The PDK used here is IHP SG13G2 with a modified .lib file: the timing, capacitance and power values were changed, while the .lef, .gds and wire RC files are unchanged. All results below are for the modified .lib, and differ from what the original PDK gives.

`src/rtl/pipe_hazard_ctrl_if.sv`:
```
// Hazard-control bundle between the decode/execute datapath and pipe_hazard_ctrl.
// master = datapath side (drives hazard inputs), slave = controller (drives enables/selects/counters).
interface pipe_hazard_ctrl_if #(
    parameter int REG_ADDR_W = 5,
    parameter int CNT_W      = 32
);
    logic [REG_ADDR_W-1:0] id_rs;
    logic [REG_ADDR_W-1:0] id_rt;
    logic                  id_uses_rs;
    logic                  id_uses_rt;
    logic [REG_ADDR_W-1:0] ex_rw;
    logic                  ex_w_en;
    logic                  ex_is_load;
    logic [REG_ADDR_W-1:0] mem_rw;
    logic                  mem_w_en;
    logic                  ex_syscall;
    logic                  ex_syscall_halt;
    logic                  branch_taken;
    logic                  resume;

    logic                  pc_en;
    logic                  ps1_en;
    logic                  ps2_en;
    logic                  ps1_flush;
    logic                  ps2_flush;
    logic [1:0]            fwd_a_sel;
    logic [1:0]            fwd_b_sel;
    logic                  halted;
    logic [CNT_W-1:0]      stall_cnt;
    logic [CNT_W-1:0]      flush_cnt;
    logic [CNT_W-1:0]      halt_cycles;

    modport master (
        output id_rs, id_rt, id_uses_rs, id_uses_rt,
        output ex_rw, ex_w_en, ex_is_load, mem_rw, mem_w_en,
        output ex_syscall, ex_syscall_halt, branch_taken, resume,
        input  pc_en, ps1_en, ps2_en, ps1_flush, ps2_flush,
        input  fwd_a_sel, fwd_b_sel, halted,
        input  stall_cnt, flush_cnt, halt_cycles
    );

    modport slave (
        input  id_rs, id_rt, id_uses_rs, id_uses_rt,
        input  ex_rw, ex_w_en, ex_is_load, mem_rw, mem_w_en,
        input  ex_syscall, ex_syscall_halt, branch_taken, resume,
        output pc_en, ps1_en, ps2_en, ps1_flush, ps2_flush,
        output fwd_a_sel, fwd_b_sel, halted,
        output stall_cnt, flush_cnt, halt_cycles
    );
endinterface

```
`src/rtl/pipe_hazard_ctrl.sv`:
```
// ID/EX pipeline hazard controller: load-use stall, branch flush, halt drain, operand forwarding.
// Optional macro HAZARD_PERF_CNT_EN builds the stall/flush/halt performance counters.
module pipe_hazard_ctrl #(
    parameter int REG_ADDR_W   = 5,
    parameter int DRAIN_CYCLES = 2,
    parameter int CNT_W        = 32
) (
    input logic              clk,
    input logic              rst_n,
    pipe_hazard_ctrl_if.slave hz
);

    typedef enum logic [1:0] {
        ST_RUN    = 2'd0,
        ST_DRAIN  = 2'd1,
        ST_HALTED = 2'd2
    } state_e;

    localparam logic [REG_ADDR_W-1:0] REG_ZERO   = {REG_ADDR_W{1'b0}};
    localparam logic [3:0]            DRAIN_LOAD = 4'(DRAIN_CYCLES - 1);

    // EX wins over MEM; a load in EX cannot forward because its data is not ready yet.
    function automatic logic [1:0] fwd_sel(
        input logic                  uses,
        input logic [REG_ADDR_W-1:0] src,
        input logic [REG_ADDR_W-1:0] ex_rw,
        input logic                  ex_w_en,
        input logic                  ex_is_load,
        input logic [REG_ADDR_W-1:0] mem_rw,
        input logic                  mem_w_en
    );
        logic [1:0] sel;
        sel = 2'd0;
        if (!uses) begin
            sel = 2'd0;
        end else if (ex_w_en && !ex_is_load && (ex_rw != REG_ZERO) && (ex_rw == src)) begin
            sel = 2'd1;
        end else if (mem_w_en && (mem_rw != REG_ZERO) && (mem_rw == src)) begin
            sel = 2'd2;
        end else begin
            sel = 2'd0;
        end
        return sel;
    endfunction

    state_e     state_q, state_d;
    logic [3:0] drain_q, drain_d;

    logic       ldu_s;
    logic       hlt_s;
    logic       pc_en_s;
    logic       ps1_en_s;
    logic       ps2_en_s;
    logic       ps1_flush_s;
    logic       ps2_flush_s;
    logic       halted_s;
    logic [1:0] fwd_a_s;
    logic [1:0] fwd_b_s;

    assign ldu_s = hz.ex_is_load && hz.ex_w_en && (hz.ex_rw != REG_ZERO) &&
                   ((hz.id_uses_rs && (hz.id_rs == hz.ex_rw)) ||
                    (hz.id_uses_rt && (hz.id_rt == hz.ex_rw)));
    assign hlt_s = hz.ex_syscall && hz.ex_syscall_halt;

    // State and drain-counter registers.
    always_ff @(posedge clk or negedge rst_n) begin
        if (!rst_n) begin
            state_q <= ST_RUN;
            drain_q <= 4'd0;
        end else begin
            state_q <= state_d;
            drain_q <= drain_d;
        end
    end

    // Next-state and pipeline control decode; priority in RUN is halt > branch > load-use.
    always_comb begin
        state_d     = state_q;
        drain_d     = drain_q;
        pc_en_s     = 1'b0;
        ps1_en_s    = 1'b0;
        ps2_en_s    = 1'b0;
        ps1_flush_s = 1'b0;
        ps2_flush_s = 1'b0;
        halted_s    = 1'b0;
        case (state_q)
            ST_RUN: begin
                if (hlt_s) begin
                    ps2_en_s    = 1'b1;
                    ps2_flush_s = 1'b1;
                    state_d     = ST_DRAIN;
                    drain_d     = DRAIN_LOAD;
                end else if (hz.branch_taken) begin
                    pc_en_s     = 1'b1;
                    ps1_en_s    = 1'b1;
                    ps2_en_s    = 1'b1;
                    ps1_flush_s = 1'b1;
                    ps2_flush_s = 1'b1;
                end else if (ldu_s) begin
                    ps2_en_s    = 1'b1;
                    ps2_flush_s = 1'b1;
                end else begin
                    pc_en_s  = 1'b1;
                    ps1_en_s = 1'b1;
                    ps2_en_s = 1'b1;
                end
            end
            ST_DRAIN: begin
                if (drain_q == 4'd0) begin
                    state_d = ST_HALTED;
                end else begin
                    drain_d = drain_q - 4'd1;
                end
            end
            ST_HALTED: begin
                halted_s = 1'b1;
                if (hz.resume) begin
                    state_d = ST_RUN;
                end else begin
                    state_d = ST_HALTED;
                end
            end
            default: begin
                state_d = ST_RUN;
                drain_d = 4'd0;
            end
        endcase
    end

    // Forwarding selects, independent of pipeline state.
    always_comb begin
        fwd_a_s = fwd_sel(hz.id_uses_rs, hz.id_rs, hz.ex_rw, hz.ex_w_en, hz.ex_is_load,
                          hz.mem_rw, hz.mem_w_en);
        fwd_b_s = fwd_sel(hz.id_uses_rt, hz.id_rt, hz.ex_rw, hz.ex_w_en, hz.ex_is_load,
                          hz.mem_rw, hz.mem_w_en);
    end

    // Outputs are forced quiet for as long as reset is held, without waiting for a clock.
    assign hz.pc_en     = rst_n & pc_en_s;
    assign hz.ps1_en    = rst_n & ps1_en_s;
    assign hz.ps2_en    = rst_n & ps2_en_s;
    assign hz.ps1_flush = rst_n & ps1_flush_s;
    assign hz.ps2_flush = rst_n & ps2_flush_s;
    assign hz.halted    = rst_n & halted_s;
    assign hz.fwd_a_sel = rst_n ? fwd_a_s : 2'd0;
    assign hz.fwd_b_sel = rst_n ? fwd_b_s : 2'd0;

`ifdef HAZARD_PERF_CNT_EN
    localparam logic [CNT_W-1:0] CNT_ONE = {{(CNT_W-1){1'b0}}, 1'b1};

    logic             stall_inc_s;
    logic             flush_inc_s;
    logic             halt_inc_s;
    logic [CNT_W-1:0] stall_cnt_q;
    logic [CNT_W-1:0] flush_cnt_q;
    logic [CNT_W-1:0] halt_cycles_q;

    assign stall_inc_s = (state_q == ST_RUN) && !hlt_s && !hz.branch_taken && ldu_s;
    assign flush_inc_s = (state_q == ST_RUN) && !hlt_s && hz.branch_taken;
    assign halt_inc_s  = (state_q == ST_DRAIN) || (state_q == ST_HALTED);

    // Free-running wrap-around performance counters.
    always_ff @(posedge clk or negedge rst_n) begin
        if (!rst_n) begin
            stall_cnt_q   <= {CNT_W{1'b0}};
            flush_cnt_q   <= {CNT_W{1'b0}};
            halt_cycles_q <= {CNT_W{1'b0}};
        end else begin
            if (stall_inc_s) stall_cnt_q   <= stall_cnt_q + CNT_ONE;
            if (flush_inc_s) flush_cnt_q   <= flush_cnt_q + CNT_ONE;
            if (halt_inc_s)  halt_cycles_q <= halt_cycles_q + CNT_ONE;
        end
    end

    assign hz.stall_cnt   = stall_cnt_q;
    assign hz.flush_cnt   = flush_cnt_q;
    assign hz.halt_cycles = halt_cycles_q;
`else
    assign hz.stall_cnt   = {CNT_W{1'b0}};
    assign hz.flush_cnt   = {CNT_W{1'b0}};
    assign hz.halt_cycles = {CNT_W{1'b0}};
`endif

endmodule
```
`src/flat_wrapper.sv`:
```
// flat-port wrapper written by rule: the top's interface ports become plain ports
module pipe_hazard_ctrl_flat 
#(
    parameter int REG_ADDR_W   = 5,
    parameter int DRAIN_CYCLES = 2,
    parameter int CNT_W        = 32
)
  (clk, rst_n, hz_id_rs, hz_id_rt, hz_id_uses_rs, hz_id_uses_rt, hz_ex_rw, hz_ex_w_en, hz_ex_is_load, hz_mem_rw, hz_mem_w_en, hz_ex_syscall, hz_ex_syscall_halt, hz_branch_taken, hz_resume, hz_pc_en, hz_ps1_en, hz_ps2_en, hz_ps1_flush, hz_ps2_flush, hz_fwd_a_sel, hz_fwd_b_sel, hz_halted, hz_stall_cnt, hz_flush_cnt, hz_halt_cycles);
  pipe_hazard_ctrl_if #(.REG_ADDR_W(REG_ADDR_W), .CNT_W(CNT_W)) hz_i ();
  input logic clk;
  input logic rst_n;
  input wire logic [$bits(hz_i.id_rs)-1:0] hz_id_rs;
  input wire logic [$bits(hz_i.id_rt)-1:0] hz_id_rt;
  input wire logic [$bits(hz_i.id_uses_rs)-1:0] hz_id_uses_rs;
  input wire logic [$bits(hz_i.id_uses_rt)-1:0] hz_id_uses_rt;
  input wire logic [$bits(hz_i.ex_rw)-1:0] hz_ex_rw;
  input wire logic [$bits(hz_i.ex_w_en)-1:0] hz_ex_w_en;
  input wire logic [$bits(hz_i.ex_is_load)-1:0] hz_ex_is_load;
  input wire logic [$bits(hz_i.mem_rw)-1:0] hz_mem_rw;
  input wire logic [$bits(hz_i.mem_w_en)-1:0] hz_mem_w_en;
  input wire logic [$bits(hz_i.ex_syscall)-1:0] hz_ex_syscall;
  input wire logic [$bits(hz_i.ex_syscall_halt)-1:0] hz_ex_syscall_halt;
  input wire logic [$bits(hz_i.branch_taken)-1:0] hz_branch_taken;
  input wire logic [$bits(hz_i.resume)-1:0] hz_resume;
  output wire logic [$bits(hz_i.pc_en)-1:0] hz_pc_en;
  output wire logic [$bits(hz_i.ps1_en)-1:0] hz_ps1_en;
  output wire logic [$bits(hz_i.ps2_en)-1:0] hz_ps2_en;
  output wire logic [$bits(hz_i.ps1_flush)-1:0] hz_ps1_flush;
  output wire logic [$bits(hz_i.ps2_flush)-1:0] hz_ps2_flush;
  output wire logic [$bits(hz_i.fwd_a_sel)-1:0] hz_fwd_a_sel;
  output wire logic [$bits(hz_i.fwd_b_sel)-1:0] hz_fwd_b_sel;
  output wire logic [$bits(hz_i.halted)-1:0] hz_halted;
  output wire logic [$bits(hz_i.stall_cnt)-1:0] hz_stall_cnt;
  output wire logic [$bits(hz_i.flush_cnt)-1:0] hz_flush_cnt;
  output wire logic [$bits(hz_i.halt_cycles)-1:0] hz_halt_cycles;
  assign hz_i.id_rs = hz_id_rs;
  assign hz_i.id_rt = hz_id_rt;
  assign hz_i.id_uses_rs = hz_id_uses_rs;
  assign hz_i.id_uses_rt = hz_id_uses_rt;
  assign hz_i.ex_rw = hz_ex_rw;
  assign hz_i.ex_w_en = hz_ex_w_en;
  assign hz_i.ex_is_load = hz_ex_is_load;
  assign hz_i.mem_rw = hz_mem_rw;
  assign hz_i.mem_w_en = hz_mem_w_en;
  assign hz_i.ex_syscall = hz_ex_syscall;
  assign hz_i.ex_syscall_halt = hz_ex_syscall_halt;
  assign hz_i.branch_taken = hz_branch_taken;
  assign hz_i.resume = hz_resume;
  assign hz_pc_en = hz_i.pc_en;
  assign hz_ps1_en = hz_i.ps1_en;
  assign hz_ps2_en = hz_i.ps2_en;
  assign hz_ps1_flush = hz_i.ps1_flush;
  assign hz_ps2_flush = hz_i.ps2_flush;
  assign hz_fwd_a_sel = hz_i.fwd_a_sel;
  assign hz_fwd_b_sel = hz_i.fwd_b_sel;
  assign hz_halted = hz_i.halted;
  assign hz_stall_cnt = hz_i.stall_cnt;
  assign hz_flush_cnt = hz_i.flush_cnt;
  assign hz_halt_cycles = hz_i.halt_cycles;
  pipe_hazard_ctrl #(.REG_ADDR_W(REG_ADDR_W), .DRAIN_CYCLES(DRAIN_CYCLES), .CNT_W(CNT_W)) u_core (.clk(clk), .rst_n(rst_n), .hz(hz_i));
endmodule
```
`config.mk`:
```
export PLATFORM = ihp-sg13g2
export DESIGN_NAME = pipe_hazard_ctrl_flat
export DESIGN_NICKNAME = d
export VERILOG_FILES = /design/src/rtl/pipe_hazard_ctrl_if.sv /design/src/rtl/pipe_hazard_ctrl.sv /design/src/flat_wrapper.sv
export SDC_FILE = /design/constraint.sdc
export NUM_CORES = 1
export LEC_CHECK = 0
export ABC_CLOCK_PERIOD_IN_PS = 1540
export BUFFER_PORTS_ARGS = -buffer_cell sg13g2_buf_4
export CAP_MARGIN = 15
export CORE_AREA = 22 22 96 106
export CTS_CLUSTER_DIAMETER = 80
export DETAILED_ROUTE_END_ITERATION = 8
export DIE_AREA = 0 0 118 128
export LIB_FILES = /design/modified/sg13g2_stdcell_typ_1p20V_25C.lib
export PLACE_DENSITY = 0.76
export SKIP_CTS_REPAIR_TIMING = 1
export SLEW_MARGIN = 20
export SYNTH_ARGS = -nofsm -noshare
export SYNTH_HDL_FRONTEND = slang
export SYNTH_SLANG_ARGS = --single-unit
```
`constraint.sdc`:
```
create_clock -name clk -period 1.54 [get_ports clk]
set_input_delay 0.308 -clock clk [delete_from_list [all_inputs] [get_ports clk]]
set_output_delay 0.308 -clock clk [all_outputs]
set_load 0.03 [all_outputs]
```
`ihp-sg13g2_excerpts/config.mk`:
```
# From ihp-sg13g2/config.mk (excerpt)
# The design's config.mk overrides what is set with ?=.
export DONT_USE_CELLS += \
sg13g2_lgcp_1 \
sg13g2_sighold \
sg13g2_slgcp_1 \
sg13g2_dfrbp_2
export IO_PLACER_V ?= Metal2
export IO_PLACER_H ?= Metal3
export CORE_MARGIN ?= 17.5
export PLACE_DENSITY ?= 0.65
export MIN_ROUTING_LAYER    ?= Metal2
export MAX_ROUTING_LAYER    ?= Metal5
```
`ihp-sg13g2_excerpts/tech.lef`:
```
# From ihp-sg13g2/lef/sg13g2_tech.lef (excerpt)
LAYER Metal1
  TYPE ROUTING ;
  DIRECTION HORIZONTAL ;
  PITCH 0.42 ;
  WIDTH 0.16 ;
END Metal1
LAYER Metal2
  TYPE ROUTING ;
  DIRECTION VERTICAL ;
  PITCH 0.48 ;
  WIDTH 0.20 ;
END Metal2
LAYER Metal3
  TYPE ROUTING ;
  DIRECTION HORIZONTAL ;
  PITCH 0.42 ;
  WIDTH 0.20 ;
END Metal3
LAYER Metal4
  TYPE ROUTING ;
  DIRECTION VERTICAL ;
  PITCH 0.48 ;
  WIDTH 0.20 ;
END Metal4
LAYER Metal5
  TYPE ROUTING ;
  DIRECTION HORIZONTAL ;
  PITCH 0.42 ;
  WIDTH 0.20 ;
END Metal5
# From ihp-sg13g2/lef/sg13g2_stdcell.lef (excerpt)
SITE CoreSite
  CLASS CORE ;
  SIZE 0.48 BY 3.78 ;
END CoreSite
```
`ihp-sg13g2_excerpts/setRC.tcl`:
```
# From ihp-sg13g2/setRC.tcl (excerpt)
# kohm/um and pF/um, for estimates until the routed wires are extracted.
set_layer_rc -layer Metal2 -resistance 2.53519E-03 -capacitance 1.69121E-04
set_layer_rc -layer Metal3 -resistance 1.54329E-03 -capacitance 1.82832E-04
set_layer_rc -layer Metal4 -resistance 6.31424E-04 -capacitance 1.66454E-04
set_layer_rc -layer Metal5 -resistance 6.84051E-04 -capacitance 8.57431E-05
set_wire_rc -signal -resistance 2.07259E-03 -capacitance 1.73072E-04
set_wire_rc -clock -resistance 2.48603E-03 -capacitance 1.44812E-04
```
`ihp-sg13g2_excerpts/modified/cells.lib`:
```
/* modified .lib (not the original values) */
/* An excerpt, not the whole library; the values are the modified ones that the flow read. It holds,
   for a selection of cell families, the type with the most instances after synthesis of run 1. Some
   cells of the worst setup path after synthesis of run 1 are included. Delay tables are given for
   some arcs of that path, cut to the rows and columns near its slews and loads. Further tables are
   examples, with their first few index points only. Other cells, attributes and tables are omitted.
   */
/* /design/modified/sg13g2_stdcell_typ_1p20V_25C.lib (modified) */
library (sg13g2_stdcell_typ_1p20V_25C) {
  delay_model : table_lookup;
  capacitive_load_unit (1,pf);
  leakage_power_unit : "1pW";
  time_unit : "1ns";
  voltage_unit : "1V";
  input_threshold_pct_fall : 50;
  input_threshold_pct_rise : 50;
  nom_voltage : 1.2;
  output_threshold_pct_fall : 50;
  output_threshold_pct_rise : 50;
  slew_lower_threshold_pct_fall : 20;
  slew_lower_threshold_pct_rise : 20;
  slew_upper_threshold_pct_fall : 80;
  slew_upper_threshold_pct_rise : 80;
  power_lut_template (POWER_7x7ds1) {
    variable_1 : input_transition_time;
    variable_2 : total_output_net_capacitance;
  }
  lu_table_template (TIMING_DELAY_7x7ds1) {
    variable_1 : input_net_transition;
    variable_2 : total_output_net_capacitance;
  }
  power_lut_template (passive_POWER_7x1ds1) {
    variable_1 : input_transition_time;
  }
  cell (sg13g2_a21oi_1) {
    area : 9.072;
    cell_leakage_power : 146.531;
    pin (Y) {
      direction : "output";
      function : "!((A1*A2)+B1)";
      timing () {
        related_pin : "A1";
        timing_sense : negative_unate;
        timing_type : combinational;
        cell_rise (TIMING_DELAY_7x7ds1) {
          index_1 ("0.0186, 0.0966");
          index_2 ("0.001, 0.0234");
          values ( \
            "0.0647361, 0.24661", \
            "0.100254, 0.291404" \
          );
        }
      }
    }
    pin (A1) {
      direction : "input";
      capacitance : 0.00298378;
    }
    pin (A2) {
      direction : "input";
      capacitance : 0.003019;
    }
    pin (B1) {
      direction : "input";
      capacitance : 0.00284951;
    }
  }
  cell (sg13g2_and3_1) {
    area : 12.7008;
    cell_leakage_power : 283.058;
    pin (X) {
      direction : "output";
      function : "(A*B*C)";
      timing () {
        related_pin : "A";
        timing_sense : positive_unate;
        timing_type : combinational;
        cell_rise (TIMING_DELAY_7x7ds1) {
          index_1 ("0.0186, 0.0966, 0.174");
          index_2 ("0.001, 0.0234, 0.039");
          values ( \
            "0.179801, 0.331016, 0.418942", \
            "0.2434, 0.395636, 0.484138", \
            "0.289698, 0.445004, 0.53355" \
          );
        }
      }
    }
    pin (A) {
      direction : "input";
      capacitance : 0.00215536;
    }
    pin (B) {
      direction : "input";
      capacitance : 0.00213725;
    }
    pin (C) {
      direction : "input";
      capacitance : 0.00214411;
    }
  }
  cell (sg13g2_buf_1) {
    area : 7.2576;
    cell_leakage_power : 107.007;
    pin (X) {
      direction : "output";
      function : "A";
      timing () {
        related_pin : "A";
        timing_sense : positive_unate;
        timing_type : combinational;
        cell_fall (TIMING_DELAY_7x7ds1) {
          index_1 ("0.0186, 0.0966");
          index_2 ("0.001, 0.0234");
          values ( \
            "0.0764125, 0.156442", \
            "0.123948, 0.206097" \
          );
        }
      }
      internal_power () {
        related_pin : "A";
        rise_power (POWER_7x7ds1) {
          index_1 ("0.0186, 0.0966");
          index_2 ("0.001, 0.0234, 0.039");
          values ( \
            "0.00462868, 0.00496078, 0.00495225", \
            "0.00440887, 0.00468108, 0.00474329" \
          );
        }
      }
    }
    pin (A) {
      direction : "input";
      capacitance : 0.00172018;
    }
  }
  cell (sg13g2_dfrbpq_1) {
    area : 48.9888;
    cell_leakage_power : 484.99;
    pin (Q) {
      direction : "output";
      function : "IQ";
      timing () {
        related_pin : "CLK";
        timing_sense : non_unate;
        timing_type : rising_edge;
        cell_fall (TIMING_DELAY_7x7ds1) {
          index_1 ("0.0186, 0.0966, 0.174");
          index_2 ("0.001, 0.0234");
          values ( \
            "0.303941, 0.411962", \
            "0.378031, 0.4863", \
            "0.427839, 0.536051" \
          );
        }
      }
    }
    pin (CLK) {
      direction : "input";
      capacitance : 0.00188338;
      internal_power () {
        rise_power (passive_POWER_7x1ds1) {
          index_1 ("0.0186, 0.0966");
          values ( \
            "0.00806416, 0.00778216" \
          );
        }
      }
    }
    pin (D) {
      direction : "input";
      capacitance : 0.000965342;
    }
    pin (RESET_B) {
      direction : "input";
      capacitance : 0.00345893;
    }
    ff (IQ,IQN) {
      clear : "RESET_B'";
      clocked_on : "CLK";
      next_state : "D";
    }
  }
  cell (sg13g2_inv_1) {
    area : 5.4432;
    cell_leakage_power : 57.3329;
    pin (Y) {
      direction : "output";
      function : "!(A)";
      timing () {
        related_pin : "A";
        timing_sense : negative_unate;
        timing_type : combinational;
        cell_rise (TIMING_DELAY_7x7ds1) {
          index_1 ("0.0186, 0.0966, 0.174");
          index_2 ("0.0234, 0.039");
          values ( \
            "0.10697, 0.161453", \
            "0.160498, 0.217151", \
            "0.202898, 0.266159" \
          );
        }
      }
    }
    pin (A) {
      direction : "input";
      capacitance : 0.00200722;
    }
  }
  cell (sg13g2_mux2_1) {
    area : 18.144;
    cell_leakage_power : 468.044;
    pin (X) {
      direction : "output";
      function : "(!S*A0)+(S*A1)";
      timing () {
        related_pin : "A0";
        timing_sense : positive_unate;
        timing_type : combinational;
        cell_rise (TIMING_DELAY_7x7ds1) {
          index_1 ("0.0186, 0.0966, 0.174");
          index_2 ("0.001, 0.0234, 0.039");
          values ( \
            "0.120532, 0.228273, 0.295996", \
            "0.174713, 0.282962, 0.350832", \
            "0.211583, 0.321194, 0.389282" \
          );
        }
      }
    }
    pin (A0) {
      direction : "input";
      capacitance : 0.00239127;
    }
    pin (A1) {
      direction : "input";
      capacitance : 0.00248076;
    }
    pin (S) {
      direction : "input";
      capacitance : 0.00434327;
    }
  }
  cell (sg13g2_nand2_1) {
    area : 7.2576;
    pin (Y) {
      direction : "output";
      function : "!(A*B)";
      timing () {
        related_pin : "A";
        timing_sense : negative_unate;
        timing_type : combinational;
        cell_fall (TIMING_DELAY_7x7ds1) {
          index_1 ("0.174, 0.3294");
          index_2 ("0.001, 0.0234, 0.039");
          values ( \
            "0.0769541, 0.235402, 0.316122", \
            "0.0975008, 0.300871, 0.395568" \
          );
        }
      }
    }
    pin (A) {
      direction : "input";
      capacitance : 0.00236646;
    }
    pin (B) {
      direction : "input";
      capacitance : 0.00244206;
    }
  }
  cell (sg13g2_nand2b_1) {
    area : 9.072;
    cell_leakage_power : 118.329;
    pin (Y) {
      direction : "output";
      function : "!(!A_N*B)";
    }
    pin (A_N) {
      direction : "input";
      capacitance : 0.00183859;
    }
    pin (B) {
      direction : "input";
      capacitance : 0.0024808;
    }
  }
  cell (sg13g2_nor2_1) {
    area : 7.2576;
    cell_leakage_power : 123.556;
    pin (Y) {
      direction : "output";
      function : "!(A+B)";
    }
    pin (A) {
      direction : "input";
      capacitance : 0.00270621;
    }
    pin (B) {
      direction : "input";
      capacitance : 0.00259796;
    }
  }
  cell (sg13g2_nor2b_1) {
    area : 9.072;
    pin (Y) {
      direction : "output";
      function : "!(A+!B_N)";
      timing () {
        related_pin : "A";
        timing_sense : negative_unate;
        timing_type : combinational;
        cell_rise (TIMING_DELAY_7x7ds1) {
          index_1 ("0.0186, 0.0966, 0.174");
          index_2 ("0.001, 0.0234, 0.039");
          values ( \
            "0.0575749, 0.273983, 0.420957", \
            "0.0949542, 0.331477, 0.478638", \
            "0.115105, 0.385987, 0.53547" \
          );
        }
      }
    }
    pin (A) {
      direction : "input";
      capacitance : 0.0026019;
    }
    pin (B_N) {
      direction : "input";
      capacitance : 0.00201668;
    }
  }
  cell (sg13g2_o21ai_1) {
    area : 9.072;
    cell_leakage_power : 139.304;
    pin (Y) {
      direction : "output";
      function : "!((A1+A2)*B1)";
      timing () {
        related_pin : "A1";
        timing_sense : negative_unate;
        timing_type : combinational;
        cell_rise (TIMING_DELAY_7x7ds1) {
          index_1 ("0.0186, 0.0966");
          index_2 ("0.001, 0.0234, 0.039");
          values ( \
            "0.0755309, 0.252699, 0.374012", \
            "0.107744, 0.289316, 0.410949" \
          );
        }
      }
    }
    pin (A1) {
      direction : "input";
      capacitance : 0.00333783;
    }
    pin (A2) {
      direction : "input";
      capacitance : 0.00330719;
    }
    pin (B1) {
      direction : "input";
      capacitance : 0.00317753;
    }
  }
  cell (sg13g2_or4_1) {
    area : 14.5152;
    cell_leakage_power : 233.325;
    pin (X) {
      direction : "output";
      function : "(A+B+C+D)";
      timing () {
        related_pin : "A";
        timing_sense : positive_unate;
        timing_type : combinational;
        cell_rise (TIMING_DELAY_7x7ds1) {
          index_1 ("0.0186, 0.0966");
          index_2 ("0.001, 0.0234");
          values ( \
            "0.090517, 0.183836", \
            "0.148244, 0.241358" \
          );
        }
      }
    }
    pin (A) {
      direction : "input";
      capacitance : 0.00253609;
    }
    pin (B) {
      direction : "input";
      capacitance : 0.00244721;
    }
    pin (C) {
      direction : "input";
      capacitance : 0.0024151;
    }
    pin (D) {
      direction : "input";
      capacitance : 0.00233464;
    }
  }
  cell (sg13g2_tielo) {
    area : 7.2576;
    cell_leakage_power : 59.005;
    pin (L_LO) {
      direction : "output";
      function : "0";
    }
  }
  cell (sg13g2_xor2_1) {
    area : 14.5152;
    cell_leakage_power : 334.519;
    pin (X) {
      direction : "output";
      function : "(A^B)";
      timing () {
        related_pin : "A";
        timing_sense : non_unate;
        timing_type : combinational;
        cell_rise (TIMING_DELAY_7x7ds1) {
          index_1 ("0.0186, 0.0966, 0.174");
          index_2 ("0.001, 0.0234, 0.039");
          values ( \
            "0.0839785, 0.272654, 0.401877", \
            "0.124896, 0.319987, 0.449631", \
            "0.149935, 0.359831, 0.49056" \
          );
        }
      }
      internal_power () {
        related_pin : "B";
        rise_power (POWER_7x7ds1) {
          index_1 ("0.0186, 0.0966, 0.174");
          index_2 ("0.001, 0.0234, 0.039");
          values ( \
            "0.00519508, 0.00488897, 0.00473072", \
            "0.00468561, 0.00464502, 0.00454278", \
            "0.00457182, 0.0045873, 0.00451226" \
          );
        }
      }
    }
    pin (A) {
      direction : "input";
      capacitance : 0.00557291;
    }
    pin (B) {
      direction : "input";
      capacitance : 0.00498154;
    }
  }
}
```
(results with the modified .lib)
==> The excerpt's cells in the synthesized netlist of run 1 <==
{ "synth_cells_by_type": {"columns": ["cell_type", "n", "area_um2"], "rows": [
  ["buf_1", 99, 718.5],
  ["xor2_1", 18, 261.3],
  ["nor2_1", 9, 65.3],
  ["inv_1", 7, 38.1],
  ["dfrbpq_1", 6, 293.9],
  ["a21oi_1", 6, 54.4],
  ["o21ai_1", 5, 45.4],
  ["and3_1", 4, 50.8],
  ["nor2b_1", 4, 36.3],
  ["nand2b_1", 3, 27.2],
  ["nand2_1", 3, 21.8],
  ["or4_1", 2, 29.0],
  ["mux2_1", 1, 18.1],
  ["tielo", 1, 7.3],
  ["types not in the excerpt (10)", 24, 282.9],
  ["total", 192, 1950.4]
]} }

==> Worst setup path after synthesis of run 1, arc by arc <==
Ideal clock, no wire load.
{ "synth_launch": {"path_kind": "register -> output", "launch_clock_arrival_ns": 0.0000} }
{ "synth_path_arcs": {"columns": ["cell_type", "arc", "edge_in_out", "input_slew_ns", "output_load_pF", "cell_delay_ns"], "rows": [
  ["dfrbpq_1", "CLK to Q", "rise to fall", 0.0000, 0.0017, 0.2896],
  ["buf_1", "A to X", "fall to fall", 0.0325, 0.0225, 0.1620],
  ["nor2b_1", "A to Y", "fall to rise", 0.1120, 0.0048, 0.1400],
  ["nand2b_1", "B to Y", "rise to fall", 0.1216, 0.0048, 0.0989],
  ["inv_1", "A to Y", "fall to rise", 0.0616, 0.0346, 0.1763],
  ["nand2_1", "A to Y", "rise to fall", 0.1877, 0.0027, 0.0913],
  ["nor2_1", "A to Y", "fall to rise", 0.0673, 0.0317, 0.3920],
  ["buf_1", "A to X", "rise to rise", 0.4490, 0.0300, 0.3463]
]} }
{ "synth_path_end": {"t_arrival_ns": 1.6965, "required_time_ns": 1.2320, "slack_ns": -0.4645} }

(results with the modified .lib)
==> flow_summary.toml, run 1 <==
[layout]
post_route_cells_drive_above_1_share_pct = 26.6
post-route-cell-area_um2 = 2990
area.sequential_um2 = 294
n_antenna_cell = 0
layoutNonFillerInstCount = 252
total_area_of_multi_input_combinational_cells_um2 = 967
final_nets = 285
area_growth_pct = 53.5
fill_cell_total_of_the_finished_layout = 388

[place]
detailedPlacementHpwl_um = 5770
dp.cells = 247
placed_area_um2 = 2670
port-buffer-count = 40
dpl_worst_slack_ns = -0.393
finalWeightedCongestion = 0.633

[logic_synthesis]
cell_variety_after_synth = 24
synthesis.area_um2 = 1950
synth_warnings = 1
ys_ff_latch = 6
syn_inst = 192
post_synth.cell_area_avg_um2 = 10.2
synth.yosys.seq_area_share_pct = 15.1

[global_route]
grt_antenna_before_repair = 0
grt_pass1_wl_um = 8550
grt_pass1_vias = 1081
global_route.usage.total_pct = 5.47
globalRoute.totalOverflow = 0
grt_max_degree = 9

[sta]
rsz0062_at_grt = "true"
slew-limit-headroom_pct = 90.5
skew_ns = 0.000245
final_period_minus_worst_setup_slack_ns = 1.91
timing.final.hold_violations = 0
worstMarginPinSlew_ns = 0.238
achievable-frequency_ghz = 0.525
max_fanout_violation_count = 0
layout_setup_ws_ns = -0.367
setup_viol = 8
final_min_period_over_clock_period_pct = 124
totalNegativeSetupSlack_ns = -2.18
final_max_slew_viol_count = 0

[clock_network]
ctsRootBufferMaster = "buf_4"
cts_htree_levels = 1
insertion_delay_ns = 0.23
clk_pin_slew_worst_paths_ns = 0.04
cts.sinks = 6
cts_inserted_buffers = 3
clock_tree.buffer_depth = 2
cts_tree = "done"

[pwr]
pwr_density_cell_nw_per_um2 = 254
power.total_uw = 761
power_leakage_uw = 0.224
power.ir.vdd_worst_v = 0.00112

[die]
die-height_um = 128
ioPinCount = 137
starting_utilization_of_the_core_area_pct = 31.7
dieArea_um2 = 15100
core-area_um2 = 6150
die_w_um = 118
row_count = 22
tap-cell-count = 0

[setup_path]
crit_family = "simple AND/OR/NAND/NOR gates"
data_arrival_time_of_the_critical_path_ns = 1.60
worstSetupStartpoint = "hz_ex_rw[2]"
worst_setup_path_start_kind = "input port"
crit_buf_inv = 2
timing.critical_path.fanout_max = 3
kind_of_end_point_of_the_critical_path = "output pin"
slowest_stage = "nor3_2"
critical_path_required_ns = 1.23
path_cells = "buf_16 -> xor2_1 -> nor3_2 -> a22oi_1 -> nor4_2 -> nor2_2 -> buf_4"
slack_of_the_worst_reg_to_reg_path_ns = 0.12
reg_to_reg_endpoint = "u_core.state_q[1]"
r2r-start = "u_core.drain_q[1]"
worst_r2r_path_depth = 3
crit_path_max_incr_delay_ns = 0.24
criticalPathCategory = "input port to output pin"

[status]
violated_checks = "setup timing"
status = "complete, but fails checks"

[hold_path]
hold-path-cell-count = 3
hold_start = "hz_ex_syscall"
worst_hold_path_type = "input port to flip-flop"
timing.hold.worst_endpoint = "u_core.state_q[0]"

[routing]
detail_route.iter0.violations = 35
drt-pass1-iter-count = 4
average_wire_per_standard_cell_um = 25.7
drc = 0
route.detailed.vias_per_inst = 3.88
route.metal4.wl_um = 70
wl_metal3_um = 2940
detail_route.wirelength.metal2_um = 3460
detail_route.wirelength_um = 6470
dr_total_vias = 977
drt.antenna.violating_nets = 0

[flow_run]
drv_cap = 0
registers in the layout (all words and copies together), names as in the netlist:
signal          count
u_core.drain_q      4
u_core.state_q      2
worst max path at each step:
stage	to	slack (ns)	cells past startpoint
2_1_floorplan	hz_ps1_en	-0.20	5
3_3_place_gp	hz_fwd_b_sel[0]	-0.37	7
3_5_place_dp	hz_pc_en	-0.39	7
4_1_cts	hz_pc_en	-0.39	7
5_1_grt	hz_pc_en	-0.46	7
6_report	hz_pc_en	-0.37	7
cells in the final DEF, fill, tap and decap left out, drive strengths merged, types with 4 or more instances in the layout:
cell / instances
dfrbpq: 6
inv: 7
nor2b: 4
nor2: 9
o21ai: 5
buf: 64
tielo: 96
nand2: 5
and3: 4
a21oi: 6
nor3: 9
xor2: 18
kinds of logic after synthesis:
family / count (synthesis) / synth area share (%)
AND/OR/NAND/NOR: 43 / 22.5
other: 1 / 0.372
XOR/XNOR: 20 / 14.9
multiplexers: 1 / 0.930
buffers and inverters: 106 / 38.8
flip-flops: 6 / 15.1
AO/OA/AOI/OAI: 15 / 7.44
through the flow:
stage	utilization, %	hold WS, ns
finish	48.7	0.413
global route	48.7	0.469
CTS	44.2	0.423
detailed placement	43.5	0.561
global placement	43.5	0.557
floorplan	-	0.499
cell type report:
cell class              count  share of cell area [%]
tie cells                  96                    23.3
flip-flops and latches      6                    9.82
clock buffers               3                    1.45
multi-input cells          79                    32.3
inverters                   7                    1.33
repair buffers             61                    31.8
routing by layer:
layer / global-route usage, % / vias up / part of all wire [%]
Metal5: 0 / - / 0
Metal1: - / 552 / -
Metal2: 13.2 / 413 / 53
Metal3: 9.10 / 12 / 45
Metal4: 0.131 / 0 / 1.1
Yosys cell counts:
cell / number / area [µm²]
xor2_1: 18 / 261
a22oi_1: 3 / 32.5
or4_1: 2 / 29.0
and3_1: 4 / 50.8
nor4_1: 3 / 32.7
buf_1: 99 / 719
nand2b_1: 3 / 27.2
mux2_1: 1 / 18.1
nor3_1: 5 / 45.4
nor2_1: 9 / 65.3
or3_1: 1 / 12.7
tielo: 1 / 7.26
nand2_2: 2 / 21.8
a21oi_1: 6 / 54.4
a21o_1: 1 / 12.7
nand4_1: 2 / 21.8
inv_1: 7 / 38.1
and2_1: 1 / 9.07
xnor2_1: 2 / 29.0
nand2_1: 3 / 21.8
dfrbpq_1: 6 / 294
o21ai_1: 5 / 45.4
nor3_2: 4 / 65.3
nor2b_1: 4 / 36.3
power by group:
| part | internal [µW] | total [µW] | switching, µW |
|---|---|---|---|
| clock network | 57.1 | 86.3 | 29.0 |
| logic | 160 | 473 | 314 |
| registers | 187 | 201 | 14.0 |
worst reg2reg max path, delay by kind of cell, from the launching register on:
| family | cells | stage delay (ns) |
|---|---|---|
| flops | 1 | 0.44 |
| simple gates | 2 | 0.56 |
| mux | 1 | 0.18 |
Power figures use the tool's default switching activity.
==> inputs of run 2 (changes only) <==
--- a/config.mk
+++ b/config.mk
@@ -8,12 +8,12 @@
 export ABC_CLOCK_PERIOD_IN_PS = 1540
 export BUFFER_PORTS_ARGS = -buffer_cell sg13g2_buf_4
 export CAP_MARGIN = 15
-export CORE_AREA = 22 22 96 106
+export CORE_AREA = 22 22 99 102
 export CTS_CLUSTER_DIAMETER = 80
 export DETAILED_ROUTE_END_ITERATION = 8
-export DIE_AREA = 0 0 118 128
+export DIE_AREA = 0 0 121 124
 export LIB_FILES = /design/modified/sg13g2_stdcell_typ_1p20V_25C.lib
-export PLACE_DENSITY = 0.76
+export PLACE_DENSITY = 0.77
 export SKIP_CTS_REPAIR_TIMING = 1
 export SLEW_MARGIN = 20
 export SYNTH_ARGS = -nofsm -noshare
(results with the modified .lib)
==> run 2 against run 1 <==
The run still ends with setup timing unresolved. Wire length is 0.26% higher. Flip-flop and latch count stayed put. Critical path depth did not move. Critical path type unchanged.
==> flow_summary.toml, run 2 (synthesized netlist as in run 1, its figures left out) <==
[status]
status = "complete, but fails checks"
violated_checks = "setup timing"

[place]
port-buffer-count = 40
detailedPlacementHpwl_um = 5920
dp.cells = 252
placed_area_um2 = 2710
finalWeightedCongestion = 0.628

[die]
row_count = 20
die-height_um = 124
die_w_um = 121
dieArea_um2 = 15000
starting_utilization_of_the_core_area_pct = 33.6
core-area_um2 = 5810
tap-cell-count = 0
ioPinCount = 137

[sta]
final_period_minus_worst_setup_slack_ns = 1.89
rsz0062_at_grt = "true"
max_fanout_violation_count = 0
achievable-frequency_ghz = 0.529
setup_viol = 8
skew_ns = 0.00119
timing.final.hold_violations = 0
slew-limit-headroom_pct = 89.3
worstMarginPinSlew_ns = 0.267
layout_setup_ws_ns = -0.349
final_max_slew_viol_count = 0
final_min_period_over_clock_period_pct = 123

[hold_path]
hold_start = "hz_ex_syscall"
worst_hold_path_type = "input port to flip-flop"
hold-path-cell-count = 3

[layout]
final_nets = 292
mostFrequentLayoutCell = "tielo"
layoutNonFillerInstCount = 259
total_area_of_multi_input_combinational_cells_um2 = 931
post_route_cells_drive_above_1_share_pct = 23.9
n_antenna_cell = 0
area_growth_pct = 55.3
regMostFlops = "u_core.drain_q"
post-route-cell-area_um2 = 3030
area.sequential_um2 = 296
fill_cell_total_of_the_finished_layout = 339
top_library_cells_by_usage_in_the_layout_fill_and_taps_aside = "tielo, buf_4, buf_1"
number_of_flip_flops_in_the_largest_register = 4
reg_top3 = "u_core.drain_q (4), u_core.state_q (2)"

[setup_path]
r2r-start = "u_core.state_q[0]"
worstSetupStartpoint = "hz_id_rt[2]"
critical_path_required_ns = 1.23
data_arrival_time_of_the_critical_path_ns = 1.58
timing.critical_path.fanout_max = 2
worst_setup_path_start_kind = "input port"
criticalPathCategory = "input port to output pin"
worst_r2r_path_depth = 4
kind_of_end_point_of_the_critical_path = "output pin"

[routing]
wl_metal3_um = 2820
route.metal4.wl_um = 28
detail_route.iter0.violations = 36
average_wire_per_standard_cell_um = 25.0
dr_total_vias = 992
detail_route.wirelength_um = 6490
drt.antenna.violating_nets = 0
drt-pass1-iter-count = 6
drc = 0
route.detailed.vias_per_inst = 3.83
detail_route.wirelength.metal2_um = 3630

[clock_network]
cts_htree_levels = 1
insertion_delay_ns = 0.23
cts.sinks = 6
clock_tree.buffer_depth = 2
cts_inserted_buffers = 3
clk_pin_slew_worst_paths_ns = 0.04
ctsRootBufferMaster = "buf_4"
cts_tree = "done"

[global_route]
grt_antenna_before_repair = 0
grt_pass1_wl_um = 8860
grt_max_degree = 9
global_route.usage.total_pct = 5.59
grt_pass1_vias = 1142
globalRoute.totalOverflow = 0

[flow_run]
drv_cap = 0

[pwr]
power_leakage_uw = 0.206
pwr_density_cell_nw_per_um2 = 247
power.ir.vdd_worst_v = 0.00105
## run 2: area by class of cell
cell class,instances,share of cell area [%]
clock buffers,3,1.44
inverters,7,1.32
multi-input cells,79,30.7
flip-flops and latches,6,9.76
tie cells,96,23.0
repair buffers,68,33.8
## run 2: stage by stage
stage	hold slack (ns)	setup slack, ns	power (µW)	TNS, ns	utilization, %
2_1_floorplan	0.499	-0.205	533	-0.503	-
3_3_place_gp	0.558	-0.321	610	-2.05	46.7
3_5_place_dp	0.554	-0.343	613	-2.10	46.7
4_1_cts	0.404	-0.346	699	-2.23	47.4
5_1_grt	0.434	-0.412	800	-2.93	52.2
6_report	0.411	-0.349	749	-2.25	52.2
## run 2: path summary, 6_finish.rpt
kind / end / slack (ns)
worst max-delay path: hz_fwd_b_sel[0] / -0.35
worst min-delay path: u_core.state_q[0] / 0.41
worst max register to register: u_core.drain_q[3] / 0.12
worst min register to register: u_core.drain_q[3] / 0.57
max in group asynchronous: u_core.drain_q[2] / 0.93
min in group asynchronous: u_core.state_q[0] / 0.56
## run 2: power breakdown
| group | internal [µW] | switching [µW] |
|---|---|---|
| Combinational | 155 | 311 |
| Sequential | 188 | 9.91 |
| Clock | 57.1 | 27.1 |
| Total | 401 | 348 |
## run 2: per-layer routing
metal | part of all wire [%] | global-route usage [%]
Metal2 | 56 | 13.9
Metal4 | 0.43 | 0
Metal3 | 44 | 9.00
Metal5 | 0 | 0
## run 2: critical path, stage by stage
cell and delay [ns]:
buf_16 0.08, xor2_1 0.15, nor3_2 0.21, nand2_2 0.10
nor3_2 0.19, and3_2 0.38, buf_8 0.15
==> inputs of run 3 (changes only) <==
--- a/config.mk
+++ b/config.mk
@@ -8,13 +8,12 @@
 export ABC_CLOCK_PERIOD_IN_PS = 1540
 export BUFFER_PORTS_ARGS = -buffer_cell sg13g2_buf_4
 export CAP_MARGIN = 15
-export CORE_AREA = 22 22 99 102
+export CORE_AREA = 18 18 95 98
 export CTS_CLUSTER_DIAMETER = 80
 export DETAILED_ROUTE_END_ITERATION = 8
-export DIE_AREA = 0 0 121 124
+export DIE_AREA = 0 0 113 116
 export LIB_FILES = /design/modified/sg13g2_stdcell_typ_1p20V_25C.lib
 export PLACE_DENSITY = 0.77
-export SKIP_CTS_REPAIR_TIMING = 1
 export SLEW_MARGIN = 20
 export SYNTH_ARGS = -nofsm -noshare
 export SYNTH_HDL_FRONTEND = slang
(results with the modified .lib)
==> run 3 against run 2 <==
The flow still finishes with violations (setup timing). Clock power decreased by 0.9%. Count of clock-buffer cells in the layout did not move. Power increased by 0.91%. Hold slack got worse by 0.0059 ns. Die area is 13% lower. Clock skew about the same. Maximum frequency decreased by 1.6%. Via count is 1.2% lower. Sequential share of layout area down 0.15 points. Global-route usage grew 0.61 points. Critical path depth unchanged. Non-clock buffer count is the same. Critical endpoint unchanged. Largest power group unchanged.
==> flow_summary.toml, run 3 (synthesized netlist as in run 1, its figures left out) <==
[sta]
setup_viol = 8
timing.final.hold_violations = 0
skew_ns = 0.00130
rsz0062_at_grt = "true"
totalNegativeSetupSlack_ns = -2.25
final_min_period_over_clock_period_pct = 125
final_period_minus_worst_setup_slack_ns = 1.92
layout_setup_ws_ns = -0.381
achievable-frequency_ghz = 0.521
hold-worst-slack_ns = 0.405
slew-limit-headroom_pct = 90.9
worstMarginPinSlew_ns = 0.228
max_fanout_violation_count = 0
final_max_slew_viol_count = 0

[clock_network]
clk_pin_slew_worst_paths_ns = 0.04
clock_tree.buffer_depth = 2
cts_hold_bufs = 0
cts.sinks = 6
insertion_delay_ns = 0.23
cts_tree = "done"
cts_inserted_buffers = 3
ctsRootBufferMaster = "buf_4"
cts_htree_levels = 1

[die]
row_count = 20
dieArea_um2 = 13100
core-area_um2 = 5770
die-height_um = 116
starting_utilization_of_the_core_area_pct = 33.8
ioPinCount = 137
die_w_um = 113
tap-cell-count = 0

[setup_path]
crit_family = "simple AND/OR/NAND/NOR gates"
timing.critical_path.fanout_max = 2
path_cells = "buf_4 -> xor2_1 -> nor2_1 -> nand2_2 -> nor3_2 -> and3_2 -> buf_8"
data_arrival_time_of_the_critical_path_ns = 1.61
r2r-start = "u_core.drain_q[3]"
criticalPathCategory = "input port to output pin"
crit_path_max_incr_delay_ns = 0.40
worst_setup_path_start_kind = "input port"
critical_path_required_ns = 1.23
slowest_stage = "and3_2"
kind_of_end_point_of_the_critical_path = "output pin"
crit_buf_inv = 2
worstSetupStartpoint = "hz_id_rt[4]"

[global_route]
global_route.usage.total_pct = 6.20
grt_max_degree = 9
grt_pass1_vias = 1134
grt_pass1_wl_um = 8930
grt_antenna_before_repair = 0
globalRoute.totalOverflow = 0

[routing]
route.detailed.vias_per_inst = 3.78
average_wire_per_standard_cell_um = 24.3
dr_total_vias = 980
detail_route.wirelength.metal2_um = 3660
drt-pass1-iter-count = 4
wl_metal3_um = 2590
topRoutingLayerUsed = "Metal4"
drt.antenna.violating_nets = 0
detail_route.wirelength_um = 6300
detail_route.iter0.violations = 47
route.metal4.wl_um = 44
drc = 0

[layout]
post_route_cells_drive_above_1_share_pct = 24.3
top_library_cells_by_usage_in_the_layout_fill_and_taps_aside = "tielo, buf_4, buf_1"
layoutNonFillerInstCount = 259
area_growth_pct = 56.7
final_nets = 292
n_antenna_cell = 0
total_area_of_multi_input_combinational_cells_um2 = 951
post-route-cell-area_um2 = 3060
reg_top3 = "u_core.drain_q (4), u_core.state_q (2)"
number_of_flip_flops_in_the_largest_register = 4
area.sequential_um2 = 294
fill_cell_total_of_the_finished_layout = 336
mostFrequentLayoutCell = "tielo"
regMostFlops = "u_core.drain_q"

[place]
finalWeightedCongestion = 0.616
dp.cells = 254
placed_area_um2 = 2720
dpl_worst_slack_ns = -0.342
port-buffer-count = 40
detailedPlacementHpwl_um = 5380

[hold_path]
worst_hold_path_type = "input port to flip-flop"
hold_start = "hz_ex_syscall"

[pwr]
switching_share_pct = 46.0
internal_portion_of_total_power_uw = 408
power.ir.vdd_worst_v = 0.00128
power.net_switching_uw = 348
power_frac_comb_pct = 63.1
power_leakage_uw = 0.201
pwr_density_cell_nw_per_um2 = 247
clock_power_share_pct = 11.1
power.sequential.fraction_pct = 25.9

[flow_run]
drv_cap = 0

[status]
status = "complete, but fails checks"
violated_checks = "setup timing"
## run 3: repair_timing
item,CTS,global route
setup buffers,1,1
pin swaps,12,3
setup endpoints to repair,8,11
gates resized for setup,20,5
## run 3: worst paths after layout
check | to | slack, ns | cells after the start
worst min-delay path | u_core.state_q[0] | 0.40 | 3
worst min register to register | u_core.state_q[0] | 0.57 | 1
worst max-delay path | hz_fwd_b_sel[0] | -0.38 | 7
max in group asynchronous | u_core.drain_q[3] | 0.75 | 3
worst max register to register | u_core.state_q[1] | 0.18 | 3
min in group asynchronous | u_core.state_q[1] | 0.56 | 2
## run 3: cell type report
class                           count  area share, %
Multi-Input combinational cell     79           31.1
Sequential cell                     6           9.61
Clock buffer                        3           1.42
Inverter                            7           1.31
Timing Repair Buffer               68           33.8
Tie cell                           96           22.8
## run 3: power groups by stage
stage / clock network (µW) / registers (µW) / logic, µW
5_1_grt: 96.5 / 201 / 517
4_1_cts: 85.6 / 197 / 448
2_1_floorplan: 0 / 196 / 337
6_report: 83.5 / 196 / 477
3_5_place_dp: 0 / 199 / 417
3_3_place_gp: 0 / 198 / 414
## run 3: metrics by stage
| step | total power (µW) | utilization (%) |
|---|---|---|
| final | 756 | 53.0 |
| after global routing | 814 | 53.0 |
| after CTS | 730 | 52.1 |
| after detailed placement | 616 | 47.2 |
| after global placement | 612 | 47.2 |
| after floorplan | 533 | - |
## run 3: layer usage
layer	vias up	track usage, %
Metal5	-	0
Metal4	0	0
Metal3	6	9.52
Metal2	405	15.9
Metal1	569	-
## run 3: worst min-delay path, cell delays in order
cell and delay [ns]:
buf_4 0.09, a21oi_1 0.10, nor3_1 0.07
